## src/rtl/fifo_wr_arbiter_pkg.sv

```systemverilog
// Shared types and helpers for the FIFO write-port arbiter.
// Contents: lock_state_t (IDLE/LOCK) and src_w(n) = max(1, $clog2(n)).
// No ports; imported by the interface, picker and top.
package fifo_arb_pkg;

   typedef enum logic {
      IDLE = 1'b0,
      LOCK = 1'b1
   } lock_state_t;

   // Width of a requester index; a single requester still needs one bit.
   function automatic int src_w(input int n);
      return (n <= 1) ? 1 : $clog2(n);
   endfunction

endpackage

```

## src/rtl/fifo_wr_arbiter_if.sv

```systemverilog
// Handshake bundle between N_REQ write-domain requesters and the FIFO write port.
// Requester side: i_reqValid, i_reqData, i_reqLast, plus i_full from the write-pointer block.
// Arbiter side: o_reqReady, o_winc, o_wdata, o_wsrc, o_burstErr.
interface fifo_wr_arbiter_if
   import fifo_arb_pkg::*;
#(
   parameter int N_REQ  = 4,
   parameter int DATA_W = 8,
   parameter int SRC_W  = src_w(N_REQ)
);

   logic [N_REQ-1:0]        i_reqValid;
   logic [N_REQ*DATA_W-1:0] i_reqData;
   logic [N_REQ-1:0]        i_reqLast;
   logic                    i_full;
   logic [N_REQ-1:0]        o_reqReady;
   logic                    o_winc;
   logic [DATA_W-1:0]       o_wdata;
   logic [SRC_W-1:0]        o_wsrc;
   logic                    o_burstErr;

   // Requesters and the full-flag source.
   modport master (
      output i_reqValid, i_reqData, i_reqLast, i_full,
      input  o_reqReady, o_winc, o_wdata, o_wsrc, o_burstErr
   );

   // The arbiter.
   modport slave (
      input  i_reqValid, i_reqData, i_reqLast, i_full,
      output o_reqReady, o_winc, o_wdata, o_wsrc, o_burstErr
   );

endinterface

```

## src/rtl/fifo_wr_arbiter_rr_picker.sv

```systemverilog
// Combinational round-robin picker: first set bit of req at or after ptr, wrapping.
// Ports: req (request vector), ptr (priority start) -> grant (one-hot), idx, any.
// Zero latency, no state.
module rr_picker
   import fifo_arb_pkg::*;
#(
   parameter int N_REQ = 4,
   parameter int SRC_W = src_w(N_REQ)
) (
   input  logic [N_REQ-1:0] req,
   input  logic [SRC_W-1:0] ptr,
   output logic [N_REQ-1:0] grant,
   output logic [SRC_W-1:0] idx,
   output logic             any
);

   logic [N_REQ-1:0] masked;
   logic [N_REQ-1:0] pool;

   // Requests at or above ptr get first pick; if none, the wrap-around
   // search is simply the lowest set bit of the unmasked vector.
   always_comb begin
      masked = '0;
      for (int i = 0; i < N_REQ; i++) begin
         masked[i] = req[i] && (i >= int'(ptr));
      end
   end

   assign pool = (|masked) ? masked : req;

   always_comb begin
      grant = '0;
      idx   = '0;
      any   = 1'b0;
      for (int i = 0; i < N_REQ; i++) begin
         if (pool[i] && !any) begin
            grant[i] = 1'b1;
            idx      = SRC_W'(i);
            any      = 1'b1;
         end
      end
   end

endmodule

```

## src/rtl/fifo_wr_arbiter.sv

```systemverilog
// Round-robin arbiter sharing the FIFO write port among N_REQ requesters.
// Ports: i_clk, i_rst (async, active-high), arb (slave modport of fifo_wr_arbiter_if).
// Optional packet lock with burst watchdog when FIFO_WR_ARB_PKT_LOCK_EN is defined.
module fifo_wr_arbiter
   import fifo_arb_pkg::*;
#(
   parameter int N_REQ     = 4,
   parameter int DATA_W    = 8,
   parameter int MAX_BURST = 16
) (
   input  logic             i_clk,
   input  logic             i_rst,
   fifo_wr_arbiter_if.slave arb
);

   localparam int SRC_W = src_w(N_REQ);
   localparam int CNT_W = $clog2(MAX_BURST + 1);

   logic [SRC_W-1:0] ptr_q;
   logic [SRC_W-1:0] ptr_d;
   logic [N_REQ-1:0] pick_req;
   logic [N_REQ-1:0] grant;
   logic [SRC_W-1:0] win_idx;
   logic             win_any;
   logic             arb_en;
   logic             xfer;

   function automatic logic [SRC_W-1:0] next_idx(input logic [SRC_W-1:0] i);
      return (int'(i) >= N_REQ - 1) ? '0 : SRC_W'(int'(i) + 1);
   endfunction

   rr_picker #(
      .N_REQ (N_REQ),
      .SRC_W (SRC_W)
   ) u_pick (
      .req   (pick_req),
      .ptr   (ptr_q),
      .grant (grant),
      .idx   (win_idx),
      .any   (win_any)
   );

   // Reset also forces the handshake outputs low, not just the state.
   assign arb_en = !i_rst && !arb.i_full;
   // The picker only grants valid requesters, so a winner always transfers.
   assign xfer   = arb_en && win_any;

   assign arb.o_reqReady = xfer ? grant : '0;
   assign arb.o_winc     = xfer;
   assign arb.o_wdata    = arb.i_reqData[int'(win_idx)*DATA_W +: DATA_W];
   assign arb.o_wsrc     = win_idx;

`ifdef FIFO_WR_ARB_PKT_LOCK_EN

   lock_state_t      state_q;
   lock_state_t      state_d;
   logic [SRC_W-1:0] lock_q;
   logic [SRC_W-1:0] lock_d;
   logic [CNT_W-1:0] cnt_q;
   logic [CNT_W-1:0] cnt_d;
   logic             err_q;
   logic             err_d;
   logic [N_REQ-1:0] lock_mask;
   logic             win_last;

   always_comb begin
      lock_mask         = '0;
      lock_mask[lock_q] = 1'b1;
   end

   // While locked, everyone except the owner is hidden from the picker.
   assign pick_req = (state_q == LOCK) ? (arb.i_reqValid & lock_mask) : arb.i_reqValid;
   assign win_last = arb.i_reqLast[win_idx];

   always_ff @(posedge i_clk or posedge i_rst) begin
      if (i_rst) begin
         state_q <= IDLE;
         lock_q  <= '0;
         cnt_q   <= '0;
         ptr_q   <= '0;
         err_q   <= 1'b0;
      end else begin
         state_q <= state_d;
         lock_q  <= lock_d;
         cnt_q   <= cnt_d;
         ptr_q   <= ptr_d;
         err_q   <= err_d;
      end
   end

   always_comb begin
      state_d = state_q;
      lock_d  = lock_q;
      cnt_d   = cnt_q;
      ptr_d   = ptr_q;
      err_d   = 1'b0;
      if (xfer) begin
         unique case (state_q)
            IDLE: begin
               if (win_last) begin
                  ptr_d = next_idx(win_idx);
               end else begin
                  state_d = LOCK;
                  lock_d  = win_idx;
                  cnt_d   = CNT_W'(1);
               end
            end
            LOCK: begin
               if (win_last) begin
                  state_d = IDLE;
                  ptr_d   = next_idx(lock_q);
                  cnt_d   = '0;
               end else if (int'(cnt_q) + 1 >= MAX_BURST) begin
                  // Watchdog: the beat just taken is the last one allowed.
                  state_d = IDLE;
                  ptr_d   = next_idx(lock_q);
                  cnt_d   = '0;
                  err_d   = 1'b1;
               end else begin
                  cnt_d = cnt_q + CNT_W'(1);
               end
            end
            default: state_d = IDLE;
         endcase
      end
   end

   assign arb.o_burstErr = err_q;

`else

   assign pick_req = arb.i_reqValid;

   always_ff @(posedge i_clk or posedge i_rst) begin
      if (i_rst) begin
         ptr_q <= '0;
      end else begin
         ptr_q <= ptr_d;
      end
   end

   always_comb begin
      ptr_d = ptr_q;
      if (xfer) begin
         ptr_d = next_idx(win_idx);
      end
   end

   assign arb.o_burstErr = 1'b0;

`endif

endmodule

```

## src/flat_wrapper.sv

```systemverilog
// flat-port wrapper written by rule: the top's interface ports become plain ports
module fifo_wr_arbiter_flat import fifo_arb_pkg::*;
#(
   parameter int N_REQ     = 4,
   parameter int DATA_W    = 8,
   parameter int MAX_BURST = 16
)
  (i_clk, i_rst, arb_i_reqValid, arb_i_reqData, arb_i_reqLast, arb_i_full, arb_o_reqReady, arb_o_winc, arb_o_wdata, arb_o_wsrc, arb_o_burstErr);
  fifo_wr_arbiter_if #(.N_REQ(N_REQ), .DATA_W(DATA_W), .SRC_W((src_w((4))))) arb_i ();
  input  logic i_clk;
  input  logic i_rst;
  input wire logic [$bits(arb_i.i_reqValid)-1:0] arb_i_reqValid;
  input wire logic [$bits(arb_i.i_reqData)-1:0] arb_i_reqData;
  input wire logic [$bits(arb_i.i_reqLast)-1:0] arb_i_reqLast;
  input wire logic [$bits(arb_i.i_full)-1:0] arb_i_full;
  output wire logic [$bits(arb_i.o_reqReady)-1:0] arb_o_reqReady;
  output wire logic [$bits(arb_i.o_winc)-1:0] arb_o_winc;
  output wire logic [$bits(arb_i.o_wdata)-1:0] arb_o_wdata;
  output wire logic [$bits(arb_i.o_wsrc)-1:0] arb_o_wsrc;
  output wire logic [$bits(arb_i.o_burstErr)-1:0] arb_o_burstErr;
  assign arb_i.i_reqValid = arb_i_reqValid;
  assign arb_i.i_reqData = arb_i_reqData;
  assign arb_i.i_reqLast = arb_i_reqLast;
  assign arb_i.i_full = arb_i_full;
  assign arb_o_reqReady = arb_i.o_reqReady;
  assign arb_o_winc = arb_i.o_winc;
  assign arb_o_wdata = arb_i.o_wdata;
  assign arb_o_wsrc = arb_i.o_wsrc;
  assign arb_o_burstErr = arb_i.o_burstErr;
  fifo_wr_arbiter #(.N_REQ(N_REQ), .DATA_W(DATA_W), .MAX_BURST(MAX_BURST)) u_core (.i_clk(i_clk), .i_rst(i_rst), .arb(arb_i));
endmodule
```

## config.mk

```make
export PLATFORM = asap7
export DESIGN_NAME = fifo_wr_arbiter_flat
export DESIGN_NICKNAME = d
export VERILOG_FILES = /design/src/rtl/fifo_wr_arbiter_pkg.sv /design/src/rtl/fifo_wr_arbiter_if.sv /design/src/rtl/fifo_wr_arbiter_rr_picker.sv /design/src/rtl/fifo_wr_arbiter.sv /design/src/flat_wrapper.sv
export SDC_FILE = /design/constraint.sdc
export NUM_CORES = 1
export LEC_CHECK = 0
export BUFFER_PORTS_ARGS = -buffer_cell BUFx4_ASAP7_75t_R
export CORE_MARGIN = 1.5
export CORE_UTILIZATION = 30
export CORNER = TC
export DETAILED_ROUTE_END_ITERATION = 7
export GPL_ROUTABILITY_DRIVEN = 0
export MAX_ROUTING_LAYER = M5
export PLACE_DENSITY = 0.67
export SYNTH_ARGS = -nofsm -noshare
export SYNTH_HDL_FRONTEND = slang
export SYNTH_SLANG_ARGS = --single-unit
export TNS_END_PERCENT = 100
```

## constraint.sdc

```tcl
# times in ps, capacitances in fF
create_clock -name i_clk -period 360 [get_ports i_clk]
set_clock_uncertainty 15 [all_clocks]
set_input_delay 54 -clock i_clk [delete_from_list [all_inputs] [get_ports i_clk]]
set_output_delay 54 -clock i_clk [all_outputs]
set_load 3 [all_outputs]
```

== Word-level counts from Yosys, hierarchy flattened ==
Index checks and enable logic that the tools add are counted.

* Register bits: 2
* Output and inout bits: 16
* Logic and storage cells: 34

* Add/sub/neg operators: 1
* $lt $le $gt $ge: 4
* Shift-type cells: 1
* Mux-type cells: 13
* Reductions and logical operators: 14

{| class="wikitable"
|+ Operators with widths
! kind !! count
|-
| 32-bit by 6-bit indexed part select with 8-bit output || 1
|-
| 1-bit logical AND || 8
|-
| 1-bit two-way mux || 8
|-
| 2-bit two-way mux || 3
|-
| 1-bit zero test || 5
|-
| 1-bit by 2-bit greater-or-equal comparator with 1-bit output (first input constant) || 2
|-
| 4-bit two-way mux || 1
|-
| 4-bit OR reduction || 1
|-
| 3-bit two-way mux || 1
|-
| 2-bit by 1-bit adder with 2-bit output (second input constant) || 1
|-
| 2-bit greater-or-equal comparator (first input constant) || 1
|-
| 2-bit greater-or-equal comparator (second input constant) || 1
|}

== Longest topological paths before layout ==
Gate-level depths: netlist of the first run.

* Depth after elaboration: 16
* Gate-level depth with buffers: 6
* Mapped depth without buffers: 5

== Hierarchy ==
A second synthesis of the first run with hierarchy kept.

* Cell total of the unflattened synthesis: 111
* Area total of the unflattened synthesis: 11.343 µm²

{| class="wikitable"
|+ By module, submodules not included
! module !! instances !! cells each !! area an instance (µm²)
|-
| fifo_wr_arbiter || 1 || 82 || 8.063
|-
| rr_picker || 1 || 29 || 3.280
|}

== Least setup slack after synthesis of the first run ==
No wires, ideal clock.

* Kind: register to output
* Start point: reg u_core.ptr_q[1]
* End point: out arb_o_wdata[1]
* Data arrival time: 240.5 ps
* Setup slack: 50.5 ps
* Stages on the path, launching flop included: 7
* Path through: DFFASRHQNx1 INVx2 AO21x1 AO221x1 BUFx6f OA22x2 OA211x2

* Cells in the longest elaborated chain, start to end: 15
* Elaborated cells between the ends (all ways): 21
* Classes of those cells: order compare (3); shift (1); mux (7); reduce/logical (10)

{| class="wikitable"
|+ Ends and longest elaborated chain
! what !! line !! RTL
|-
| from (decl) || fifo_wr_arbiter.sv:19 || <nowiki>logic [SRC_W-1:0] ptr_q;</nowiki>
|-
| from (signal assigned) || fifo_wr_arbiter.sv:138 || <nowiki>ptr_q <= ptr_d;</nowiki>
|-
| 1-bit by 2-bit greater-or-equal comparator with 1-bit output / 2-bit greater-or-equal comparator (equally long branches) || fifo_wr_arbiter_rr_picker.sv:25 || <nowiki>masked[i] = req[i] && (i >= int'(ptr));</nowiki>
|-
| 1-bit logical AND || fifo_wr_arbiter_rr_picker.sv:25 ||
|-
| 4-bit OR reduction || fifo_wr_arbiter_rr_picker.sv:29 || <nowiki>assign pool = (|masked) ? masked : req;</nowiki>
|-
| 3-bit two-way mux * || fifo_wr_arbiter_rr_picker.sv:29 ||
|-
| 1-bit two-way mux || fifo_wr_arbiter_rr_picker.sv:36 || <nowiki>if (pool[i] && !any) begin</nowiki>
|-
| 1-bit zero test || fifo_wr_arbiter_rr_picker.sv:36 ||
|-
| 1-bit logical AND || fifo_wr_arbiter_rr_picker.sv:36 ||
|-
| 1-bit two-way mux || fifo_wr_arbiter_rr_picker.sv:36 ||
|-
| 1-bit zero test || fifo_wr_arbiter_rr_picker.sv:36 ||
|-
| 1-bit logical AND || fifo_wr_arbiter_rr_picker.sv:36 ||
|-
| 1-bit two-way mux || fifo_wr_arbiter_rr_picker.sv:36 ||
|-
| 1-bit zero test || fifo_wr_arbiter_rr_picker.sv:36 ||
|-
| 1-bit logical AND || fifo_wr_arbiter_rr_picker.sv:36 ||
|-
| 2-bit two-way mux * || fifo_wr_arbiter_rr_picker.sv:36 ||
|-
| 32-bit by 6-bit indexed part select with 8-bit output * || fifo_wr_arbiter.sv:50 || <nowiki>assign arb.o_wdata = arb.i_reqData[int'(win_idx)*DATA_W +: DATA_W];</nowiki>
|-
| to (decl) || flat_wrapper.sv:18 || <nowiki>output wire logic [$bits(arb_i.o_wdata)-1:0] arb_o_wdata;</nowiki>
|}

Every way passes the cells marked *; elsewhere a longest branch is shown, timed or not.

== Worst setup path in the final report of the first run ==
* Start point: reg u_core.ptr_q[1]
* End point: out arb_o_reqReady[3]

* Cells in the longest elaborated chain, start to end: 16
* Elaborated cells between the ends (all ways): 21
* Classes of those cells: order compare (3); mux (7); reduce/logical (11)

{| class="wikitable"
|+ Ends and longest elaborated chain
! what !! line !! RTL
|-
| 1-bit by 2-bit greater-or-equal comparator with 1-bit output / 2-bit greater-or-equal comparator (equally long branches) || fifo_wr_arbiter_rr_picker.sv:25 ||
|-
| 1-bit logical AND || fifo_wr_arbiter_rr_picker.sv:25 ||
|-
| 4-bit OR reduction || fifo_wr_arbiter_rr_picker.sv:29 ||
|-
| 3-bit two-way mux * || fifo_wr_arbiter_rr_picker.sv:29 ||
|-
| 1-bit two-way mux || fifo_wr_arbiter_rr_picker.sv:36 ||
|-
| 1-bit zero test || fifo_wr_arbiter_rr_picker.sv:36 ||
|-
| 1-bit logical AND || fifo_wr_arbiter_rr_picker.sv:36 ||
|-
| 1-bit two-way mux || fifo_wr_arbiter_rr_picker.sv:36 ||
|-
| 1-bit zero test || fifo_wr_arbiter_rr_picker.sv:36 ||
|-
| 1-bit logical AND || fifo_wr_arbiter_rr_picker.sv:36 ||
|-
| 1-bit two-way mux * || fifo_wr_arbiter_rr_picker.sv:36 ||
|-
| 1-bit zero test || fifo_wr_arbiter_rr_picker.sv:36 ||
|-
| 1-bit logical AND || fifo_wr_arbiter_rr_picker.sv:36 ||
|-
| 1-bit two-way mux || fifo_wr_arbiter_rr_picker.sv:36 ||
|-
| 1-bit logical AND || fifo_wr_arbiter.sv:46 || <nowiki>assign xfer = arb_en && win_any;</nowiki>
|-
| 4-bit two-way mux * || fifo_wr_arbiter.sv:48 || <nowiki>assign arb.o_reqReady = xfer ? grant : '0;</nowiki>
|-
| to (decl) || flat_wrapper.sv:16 || <nowiki>output wire logic [$bits(arb_i.o_reqReady)-1:0] arb_o_reqReady;</nowiki>
|}

Marks and branches as above.

==> results.md, run 1 <==
- Status: completed
- CTS tree: done
- Congestion Overflow GR: 0
- Count leader, synth: AO21x1
- Die ar.: 66.05 um^2
- Max reg flops: 2
- Multi-input gate area: 6.284 um^2
- Top Registers: u_core.ptr_q (2)
- Async set-reset flop share out of synthesis: 1.000
- Leakage power: 13.64 nW
- Yosys cell types: 26
- Number of fillers in the final layout: 154
- Final hold vios: 0
- Max_cap viols: 0
- Drt wl/cell: roughly 1.8 um
- M3 routed WL: around 150 um
- Layout Nets: 178
- Slew @ Worst Pin: 69.30 ps
- CTS root buffer: BUFx2
- Worst-case reg-to-reg path depth: 6
- Final hold slack: 15.66 ps
- Num CTS Buffers: 3
- Unrepaired setup endpoints after global routing: no
- CP peak stage delay: 63 ps
- Worst path required time: about 290 ps
- M2 wire length: 85 um
- Synth top area cells: AO21x1 (16%), OA22x2 (15%), OA211x2 (12%)
- Final Max Tran Viols: 0
- Setup Total Neg Slack: 0 ps
- Slowest CP cell: DFFASRHQNx1
- Largest family of logic cells by synthesized area: compound AO/OA/AOI/OAI gates
- Htree depth: 1
- Syn Std Cell Area: 7.888 um^2
- CP cell instances: BUFx3 > AO21x1 > AO221x2 > BUFx3 > OR3x1 > INVx1 > BUFx4
- Simple-gate area share of the yosys netlist: 0.2089
- PwrDens: 8210 nW/um^2
- ANT nets after route: 0
- Area leader, netlist: AO21x1
- Clock Pin Slew Worst Setup and Hold Paths: roughly 7.5 ps
- Chip width: around 8.1 um
- Area grow syn2layout: 89.46%
- Arrival @ worst endpoint: roughly 280 ps
- Rows: 18
- First-iteration detailed-routing DRC count: 7
- First-pass GRT wire length: 475 um
- Final setup viols: 0
- Crit share post-route: 0.9664
- Ys flop type: DFFASRHQNx1
- Worst-Skew Late Latency: around 32 ps
- Sequential share of the synthesized area: 0.09612
- Crit end category: output pin
- Worst setup SP type: register
- Via Count: roughly 980
- Largest net degree at the start of global routing: 10
- Routed WL: 307 um
- Post-layout util: 0.6058
- Placeable Area: 24.67 um^2
- Post-synthesis xor/xnor area fraction: 0
- Fmax: 2874 MHz
- Share of cells above drive strength 1: 0.6692
- Hold Path Class: input pin to async pin
- Longest Clk Path Bufs: 2
- Wire length on M4: 33 um
- Synth Warn #: 1
- TritonRoute pass-1 iters: 2
- # IOs: 59
- Top cell type's share of synthesized area: 0.1553
- DR DRC count: 0
- Crit path time final: 347.9 ps
- Setup CP Type: register to output pin
- Peak VDD IR: 4.356 mV
- Initial core utilization: 0.3198
- Antenna diodes: 0
- Total GRT Usage: 0.07347
- Top sig layer: M5
- Post-Syn Instances: 73
- Post-synthesis compound-gate area fraction: 0.5656
- FF+latch area: about 0.76 um^2
- Clock sinks: 2
- Adder-cell share of the synthesized area: 0
- Vias in the first global route: 1023
- Syn_area_per_cell: 0.1081 um^2
- Critical path peak fanout: 5
- PortBufs: 53
- Vias/cell: 5.822
- Detail Placement HPWL: 256 um
- Top cell by count, worst path: BUFx3
- Register with the most flip-flops: u_core.ptr_q
- Slew headroom: 0.7835
- Die height: between 8 and 9 um
- Commonest cells post-synth: AO21x1 (14), OA211x2 (8), OA22x2 (8)
- Flop and latch count out of synthesis: 2
==> report_power, final <==
| group | internal, mW | leakage, nW | total, mW | switching, mW |
|---|---|---|---|---|
| Sequential | 0.00830 | 0.345 | 0.00966 | 0.00136 |
| Clock | 0.00831 | 0.205 | 0.0119 | 0.00355 |
| Combinational | 0.0563 | 13.1 | 0.101 | 0.0449 |
==> kinds of logic (layout without fill, tap and decap cells) <==
group,after synthesis,in the layout
compound gates,39,40
simple gates,17,17
buf+inv,13,71
other cells,2,3
flops,2,2
==> worst max-delay path, delay by kind of cell, from the launching register on <==
kind / cells / cell delay, ps
AOI/OAI and AO/OA: 2 / 66
buffers and inverters: 4 / 87
DFF: 1 / 63
and+or+nand+nor: 1 / 29
==> final cells by class <==
class                   count  area share
multi-input cells          57      0.4205
well taps                  36     0.07024
flip-flops and latches      2     0.05073
repair buffers             60      0.4107
inverters                   8     0.02439
tie cells                   3    0.008780
clock buffers               3     0.01463
==> per-layer routing <==
| metal | vias up | track usage |
|---|---|---|
| M7 | - | - |
| M4 | 40 | 0.02768 |
| M3 | 78 | 0.1107 |
| M6 | 0 | - |
| M5 | 0 | 0.04688 |
| M1 | 393 | - |
| M2 | 473 | 0.09321 |
==> per-stage QoR <==
step / total power, mW / std cells / setup WS (ps) / area, um^2
6_report: 0.1227 / 169 / 12.11 / 14.94
5_1_grt: 0.1281 / 169 / 1.254 / 14.94
4_1_cts: 0.1208 / 168 / 3.449 / 14.74
3_5_place_dp: 0.1032 / 161 / 20.01 / 14.08
3_3_place_gp: 0.1027 / 161 / 20.41 / 14.08
2_1_floorplan: 0.06858 / 74 / 50.47 / 7.932
==> path summary, 6_finish.rpt <==
| path | from | to | slack, ps |
|---|---|---|---|
| min in group i_clk | arb_i_full | u_core.ptr_q[1] | 59 |
| hold reg to reg | u_core.ptr_q[0] | u_core.ptr_q[0] | 67 |
| hold / removal | i_rst | u_core.ptr_q[0] | 16 |
| setup / recovery | u_core.ptr_q[1] | arb_o_reqReady[3] | 12 |
| max in group asynchronous | i_rst | u_core.ptr_q[1] | 300 |
| setup reg to reg | u_core.ptr_q[1] | u_core.ptr_q[0] | 107 |
==> what timing repair did <==
action                     in CTS  in global routing
pin swaps                       1                  2
setup buffers                   3                  1
gates cloned                    1                  0
resized for setup               2                  8
setup endpoints to repair       8                  9
hold buffers                    0                  0
==> cells in the final DEF (no fill, tap or decap), drive strengths merged <==
cell type	count
OR2	3
AO21	14
OA21	1
OA211	8
AND3	4
NOR2	3
TIEHI	2
AO221	4
OA22	8
AND2	1
TIELO	1
OR3	1
AOI21	1
NAND2	4
AND4	1
OAI21	4
BUF	63
INV	8
DFFASRHQN	2
Note: power is estimated with default switching activity, not from simulation.
==> inputs of run 2 (changes only) <==
--- a/constraint.sdc
+++ b/constraint.sdc
@@ -3,4 +3,4 @@
 set_clock_uncertainty 15 [all_clocks]
 set_input_delay 54 -clock i_clk [delete_from_list [all_inputs] [get_ports i_clk]]
 set_output_delay 54 -clock i_clk [all_outputs]
-set_load 3 [all_outputs]
+set_load 10 [all_outputs]
==> run 2 against run 1 <==
Compared with the run above: setup slack got worse by 6.5 ps; largest power group unchanged; hold slack improved by 0.067 ps; via count grew 1.5%; final cell count up 1.2%; highest routed layer unchanged; wire length unchanged; non-clock buffer count up 1; global-route usage hardly changed; core utilization grew 2.0 points; critical path depth decreased by 1.
==> results.md, run 2 (synthesized netlist as in run 1, its figures left out) <==
- Antenna diodes: 0 (unchanged)
- Die height: 8.127 um (unchanged)
- Worst-Skew Late Latency: 32 ps (about the same)
- PwrDens: 10460 nW/um^2 (+27%)
- Initial core utilization: 0.3198 (unchanged)
- Vias/cell: 5.842 (+0.34%)
- Final hold slack: 15.73 ps (+0.06740 ps)
- Vias in the first global route: 1044 (+2.1%)
- Final Max Tran Viols: 0 (unchanged)
- Final WS setup: 5.611 ps (-6.501 ps)
- Leakage power: 14.58 nW (+6.9%)
- TritonRoute pass-1 iters: 3 (+1)
- Total GRT Usage: 0.07333 (-0.0001381)
- Final setup viols: 0 (unchanged)
- Register with the most flip-flops: u_core.ptr_q
- Largest net degree at the start of global routing: 10 (unchanged)
- Fmax: 2822 MHz (-1.8%)
- Slew headroom: 0.8120 (+0.02850)
- Arrival @ worst endpoint: 285 ps (+7 ps)
- Max reg flops: 2 (unchanged)
- Longest Clk Path Bufs: 2 (unchanged)
- Peak VDD IR: 4.110 mV (-5.6%)
- Worst setup SP type: register
- Hold-fix buffers, CTS: 0 (unchanged)
- Most frequent cells in the layout: BUFx4 (43), AO21x1 (14), BUFx6f (9)
- Clock Pin Slew Worst Setup and Hold Paths: 7 ps (about the same)
- ANT nets after route: 0 (unchanged)
- Clock sinks: 2 (unchanged)
- Worst path required time: 291 ps (about the same)
- Routed WL: 307 um (unchanged)
- Multi-input gate area: 6.386 um^2 (+1.6%)
- Slew @ Worst Pin: 60.18 ps (-9.120 ps)
- Dpl ws: 12.24 ps (-7.762 ps)
- Crit share post-route: 0.9844 (+0.01806)
- Number of fillers in the final layout: 139 (-9.7%)
- Crit end category: output pin
- Area grow syn2layout: 95.56%
- M2 wire length: 97 um (+14%)
- Rows: 18 (unchanged)
- Chip width: 8.127 um (unchanged)
- # IOs: 59 (unchanged)
- Htree depth: 1 (unchanged)
- Final hold vios: 0 (unchanged)
- FF-to-FF Start: u_core.ptr_q[1]
- CTS tree: done
- Hold Path Class: input pin to async pin
- Most common cell after layout, fill and taps aside: BUFx4
- Top Registers: u_core.ptr_q (2)
- CTS root buffer: BUFx2
- Status: completed
- Die ar.: 66.05 um^2 (unchanged)
- Layout Nets: 180 (+1.1%)
- Wire length on M4: 27 um (-18%)
- Crit path time final: 354.4 ps (+6.501 ps)
- Max_cap viols: 0 (unchanged)
- DR DRC count: 0 (unchanged)
- Placeable Area: 24.67 um^2 (unchanged)
- CP startpoint: u_core.ptr_q[1]
- Num CTS Buffers: 3 (unchanged)
- Share of cells above drive strength 1: 0.6593 (-0.009914)
- PortBufs: 53 (unchanged)
- Detail Placement HPWL: 256.1 um (about the same)
- Congestion Overflow GR: 0 (unchanged)
- Unrepaired setup endpoints after global routing: yes
- Via Count: 999 (+1.5%)
- Critical path peak fanout: 5 (unchanged)
- First-pass GRT wire length: 473 um (-0.42%)
- Post-layout util: 0.6253 (+0.01950)
- FF+latch area: 0.7582 um^2 (unchanged)
- Drt wl/cell: 1.795 um (-1.2%)
- M3 routed WL: 139 um (-5.4%)
- Setup CP Type: register to output pin
- First-iteration detailed-routing DRC count: 7 (unchanged)
## run 2: worst paths after layout
check,end,slack (ps),depth (start not counted)
worst max-delay path,arb_o_wdata[5],6,6
worst min-delay path,u_core.ptr_q[0],16,2
worst max register to register,u_core.ptr_q[0],104,6
worst min register to register,u_core.ptr_q[1],76,2
max in group asynchronous,u_core.ptr_q[1],299,2
min in group i_clk,u_core.ptr_q[1],59,3
## run 2: layer usage
| layer | global-route usage | part of all wire | vias up |
|---|---|---|---|
| M1 | - | - | 399 |
| M2 | 0.1040 | 0.32 | 487 |
| M3 | 0.1005 | 0.45 | 75 |
| M4 | 0.02214 | 0.088 | 38 |
| M5 | 0.05313 | 0.14 | 0 |
| M6 | - | 0 | 0 |
| M7 | - | 0 | - |
## run 2: power breakdown
part / leakage [nW] / internal, mW / total (mW) / switching, mW
sequential: 0.345 / 0.00830 / 0.00971 / 0.00141
clock: 0.205 / 0.00831 / 0.0118 / 0.00352
combinational: 14.0 / 0.0631 / 0.140 / 0.0767
## run 2: critical path, cell delays in order, from the launching register on
cell and delay, ps:
DFFASRHQNx1 64, BUFx3 29, AO21x1 24, AO221x2 42
OA22x2 29, OA211x2 38, BUFx6f 24
## run 2: through the flow
stage          setup TNS [ps]  cell area [um^2]  power (mW)  instances
2_1_floorplan               0             7.932     0.09904         74
3_3_place_gp                0             14.17      0.1347        162
3_5_place_dp                0             14.17      0.1352        162
4_1_cts                     0             14.96      0.1544        169
5_1_grt               -0.2979             15.43      0.1669        171
6_report                    0             15.43      0.1613        171
## run 2: what timing repair did
action	in CTS	in global routing
cloned	2	0
gates resized for setup	9	11
endpoints found under the setup margin	8	8
pin swaps	2	2
setup buffers	2	2
## run 2: cell type report
| class | count | area share |
|---|---|---|
| timing repair buffer | 61 | 0.4225 |
| sequential | 2 | 0.04915 |
| tap | 36 | 0.06805 |
| multi-input combinational | 58 | 0.4140 |
| clock buffer | 3 | 0.01418 |
| inverter | 8 | 0.02363 |
| tie | 3 | 0.008507 |
==> inputs of run 3 (changes only) <==
--- a/config.mk
+++ b/config.mk
@@ -7,12 +7,12 @@
 export LEC_CHECK = 0
 export BUFFER_PORTS_ARGS = -buffer_cell BUFx4_ASAP7_75t_R
 export CORE_MARGIN = 1.5
-export CORE_UTILIZATION = 30
+export CORE_UTILIZATION = 40
 export CORNER = TC
 export DETAILED_ROUTE_END_ITERATION = 7
 export GPL_ROUTABILITY_DRIVEN = 0
 export MAX_ROUTING_LAYER = M5
-export PLACE_DENSITY = 0.67
+export PLACE_DENSITY = 0.84
 export SYNTH_ARGS = -nofsm -noshare
 export SYNTH_HDL_FRONTEND = slang
 export SYNTH_SLANG_ARGS = --single-unit
==> constraint.sdc (replaced) <==
# times in ps, capacitances in fF
create_clock -name i_clk -period 432 [get_ports i_clk]
set_clock_uncertainty 15 [all_clocks]
set_input_delay 64.8 -clock i_clk [delete_from_list [all_inputs] [get_ports i_clk]]
set_output_delay 64.8 -clock i_clk [all_outputs]
set_load 10 [all_outputs]
==> run 3 against run 2 <==
Compared with the run above: combinational power decreased by 30%; critical endpoint is now arb_o_wdata[3]; largest power group unchanged; die area decreased by 16%; highest routed layer unchanged; final cell count decreased by 8.2%; cell area decreased by 9.6%; core utilization increased by 10 points; first-iteration DRC count increased by 110%.
==> results.md, run 3 (synthesized netlist as in run 1, its figures left out) <==
- Final WS setup: 26.01 ps (+20.40 ps)
- Worst setup SP type: register
- Hold-fix buffers, CTS: 0 (unchanged)
- Crit path time final: 406.0 ps
- Peak VDD IR: 2.931 mV (-29%)
- Resized cells post-CTS: 0 (-9)
- Worst-case reg-to-reg path depth: 5 (-1)
- Placeable Area: 19.13 um^2 (-22%)
- Dpl ws: 45.51 ps (+33.27 ps)
- Slowest CP cell: DFFASRHQNx1
- Layout Nets: 170 (-5.6%)
- Flop pwr share: 0.089 (+0.029)
- Max_cap viols: 0 (unchanged)
- Antenna diodes: 0 (unchanged)
- Worst path required time: 352 ps (+61 ps)
- GRT busiest layer: M2
- CP peak stage delay: 79 ps (+15 ps)
- Detail Placement HPWL: 263.5 um (+2.9%)
- Crit share post-route: 0.9398
- ANT nets after route: 0 (unchanged)
- Most frequent cells in the layout: BUFx4 (53), AO21x1 (14), OA22x2 (8), OA211x2 (8), INVx1 (7)
- Longest Clk Path Bufs: 2 (unchanged)
- Num CTS Buffers: 3 (unchanged)
- Setup CP Type: register to output pin
- Fmax: 2463 MHz
- Leakage power: 12.51 nW (-14%)
- Share of cells above drive strength 1: 0.6480 (-0.01126)
- Register with the most flip-flops: u_core.ptr_q
- Setup Buffers After CTS: 0 (-2)
- Crit end category: output pin
- Hold Path Class: input pin to async pin
- Clock Pin Slew Worst Setup and Hold Paths: 8 ps (about the same)
- Die height: 7.440 um (-8.5%)
- Slew @ Worst Pin: 73.69 ps (+13.52 ps)
- Most common cell after layout, fill and taps aside: BUFx4
- Total GRT Usage: 0.08508 (+0.01174)
- Area grow syn2layout: 76.71%
- Clock Power Share: 0.086 (+0.013)
- Vias in the first global route: 990 (-5.2%)
- CTS tree: done
- Routed WL: 296 um (-3.6%)
- Clock sinks: 2 (unchanged)
- PortBufs: 53 (unchanged)
- Htree depth: 1 (unchanged)
- Die ar.: 55.35 um^2 (-16%)
- # IOs: 59 (unchanged)
- CP cell instances: INVx2 > AO21x1 > AO221x2 > OA22x2 > OA211x2 > BUFx4
- TritonRoute pass-1 iters: 2 (-1)
- Critical path peak fanout: 11 (+6)
- GR M3 Demand/Resource: 0.1130 (+0.01250)
- Drt wl/cell: 1.885 um (+5.0%)
- Net Sw Power: 0.06371 mW (-22%)
- Setup Total Neg Slack: 0 ps (unchanged)
- Largest net degree at the start of global routing: 13 (+3)
- P_int: 0.05511 mW (-31%)
- Unrepaired setup endpoints after global routing: no
- DR DRC count: 0 (unchanged)
- PwrDens: 8526 nW/um^2 (-18%)
- Arrival @ worst endpoint: 326 ps (+41 ps)
- CTS root buffer: BUFx2
- Final Max Tran Viols: 0 (unchanged)
- Gate power share: 0.825 (-0.042)
- M4 Use GR: 0.02100 (-0.001141)
- Top Registers: u_core.ptr_q (2)
- First-iteration detailed-routing DRC count: 15 (+8)
- Initial core utilization: 0.4124 (+0.09260)
- First-pass GRT wire length: 469 um (-0.85%)
- Max reg flops: 2 (unchanged)
- M2 Track Usage GR: 0.1216 (+0.01759)
- Final setup viols: 0 (unchanged)
- Post-layout util: 0.7287 (+0.1034)
- Switching power share of the total: 0.5361 (+0.03022)
- Final hold vios: 0 (unchanged)
- Vias/cell: 6.089 (+4.2%)
- Worst-Skew Late Latency: 33 ps (about the same)
- Chip width: 7.440 um (-8.5%)
- Via Count: 956 (-4.3%)
- Slew headroom: 0.7697 (-0.04224)
- Congestion Overflow GR: 0 (unchanged)
- Rows: 16 (-2)
- Status: completed
## run 3: cell count changes in the layout (fill, tap and decap cells not counted), sizes merged
cell	before	now
BUF	64	56
AOI21	2	1
AO221	4	3
## run 3: final timing paths
kind | startpoint | to | slack, ps
min in group i_clk | arb_i_full | u_core.ptr_q[1] | 69
min reg2reg | u_core.ptr_q[1] | u_core.ptr_q[1] | 94
max | u_core.ptr_q[1] | arb_o_wdata[3] | 26
max reg2reg | u_core.ptr_q[1] | u_core.ptr_q[0] | 170
min | i_rst | u_core.ptr_q[0] | 25
max in group asynchronous | i_rst | u_core.ptr_q[1] | 362
## run 3: power groups by stage
| stage | clock (mW) | sequential (mW) | combinational (mW) |
|---|---|---|---|
| floorplan | 0 | 0.00868 | 0.0739 |
| global placement | 0 | 0.0105 | 0.0973 |
| detailed placement | 0 | 0.0104 | 0.0984 |
| CTS | 0.0105 | 0.0105 | 0.0984 |
| global route | 0.0112 | 0.0108 | 0.101 |
| finish | 0.0102 | 0.0106 | 0.0980 |
## run 3: final cells by class
| cell class | count | area [um^2] |
|---|---|---|
| tie | 3 | 0.1312 |
| clock buffer | 3 | 0.2187 |
| multi-input combinational | 56 | 6.124 |
| fill | 105 | 5.190 |
| tap | 32 | 0.9331 |
| inverter | 8 | 0.3645 |
| sequential | 2 | 0.7582 |
| timing repair buffer | 53 | 5.409 |
## run 3: routing by layer
| layer | wire length [um] | up-vias |
|---|---|---|
| M2 | 91 | 462 |
| M4 | 23 | 41 |
| M1 | - | 373 |
| M6 | 0 | 0 |
| M5 | 51 | 0 |
| M3 | 129 | 80 |
| M7 | 0 | - |
## run 3: metrics by stage
step	hold WS, ps	power (mW)	instances	instance area (um^2)
floorplan	33.76	0.08254	74	7.932
global placement	60.82	0.1079	154	13.71
detailed placement	61.18	0.1088	154	13.71
CTS	24.29	0.1194	157	13.92
global route	23.44	0.1229	157	13.94
finish	25.22	0.1188	157	13.94
## run 3: critical path: cells and delay by family, from the launching register on
family                 cells  cell delay [ps]
AO/OA/AOI/OAI              4              149
buffers and inverters      2               61
flip-flops                 1               79
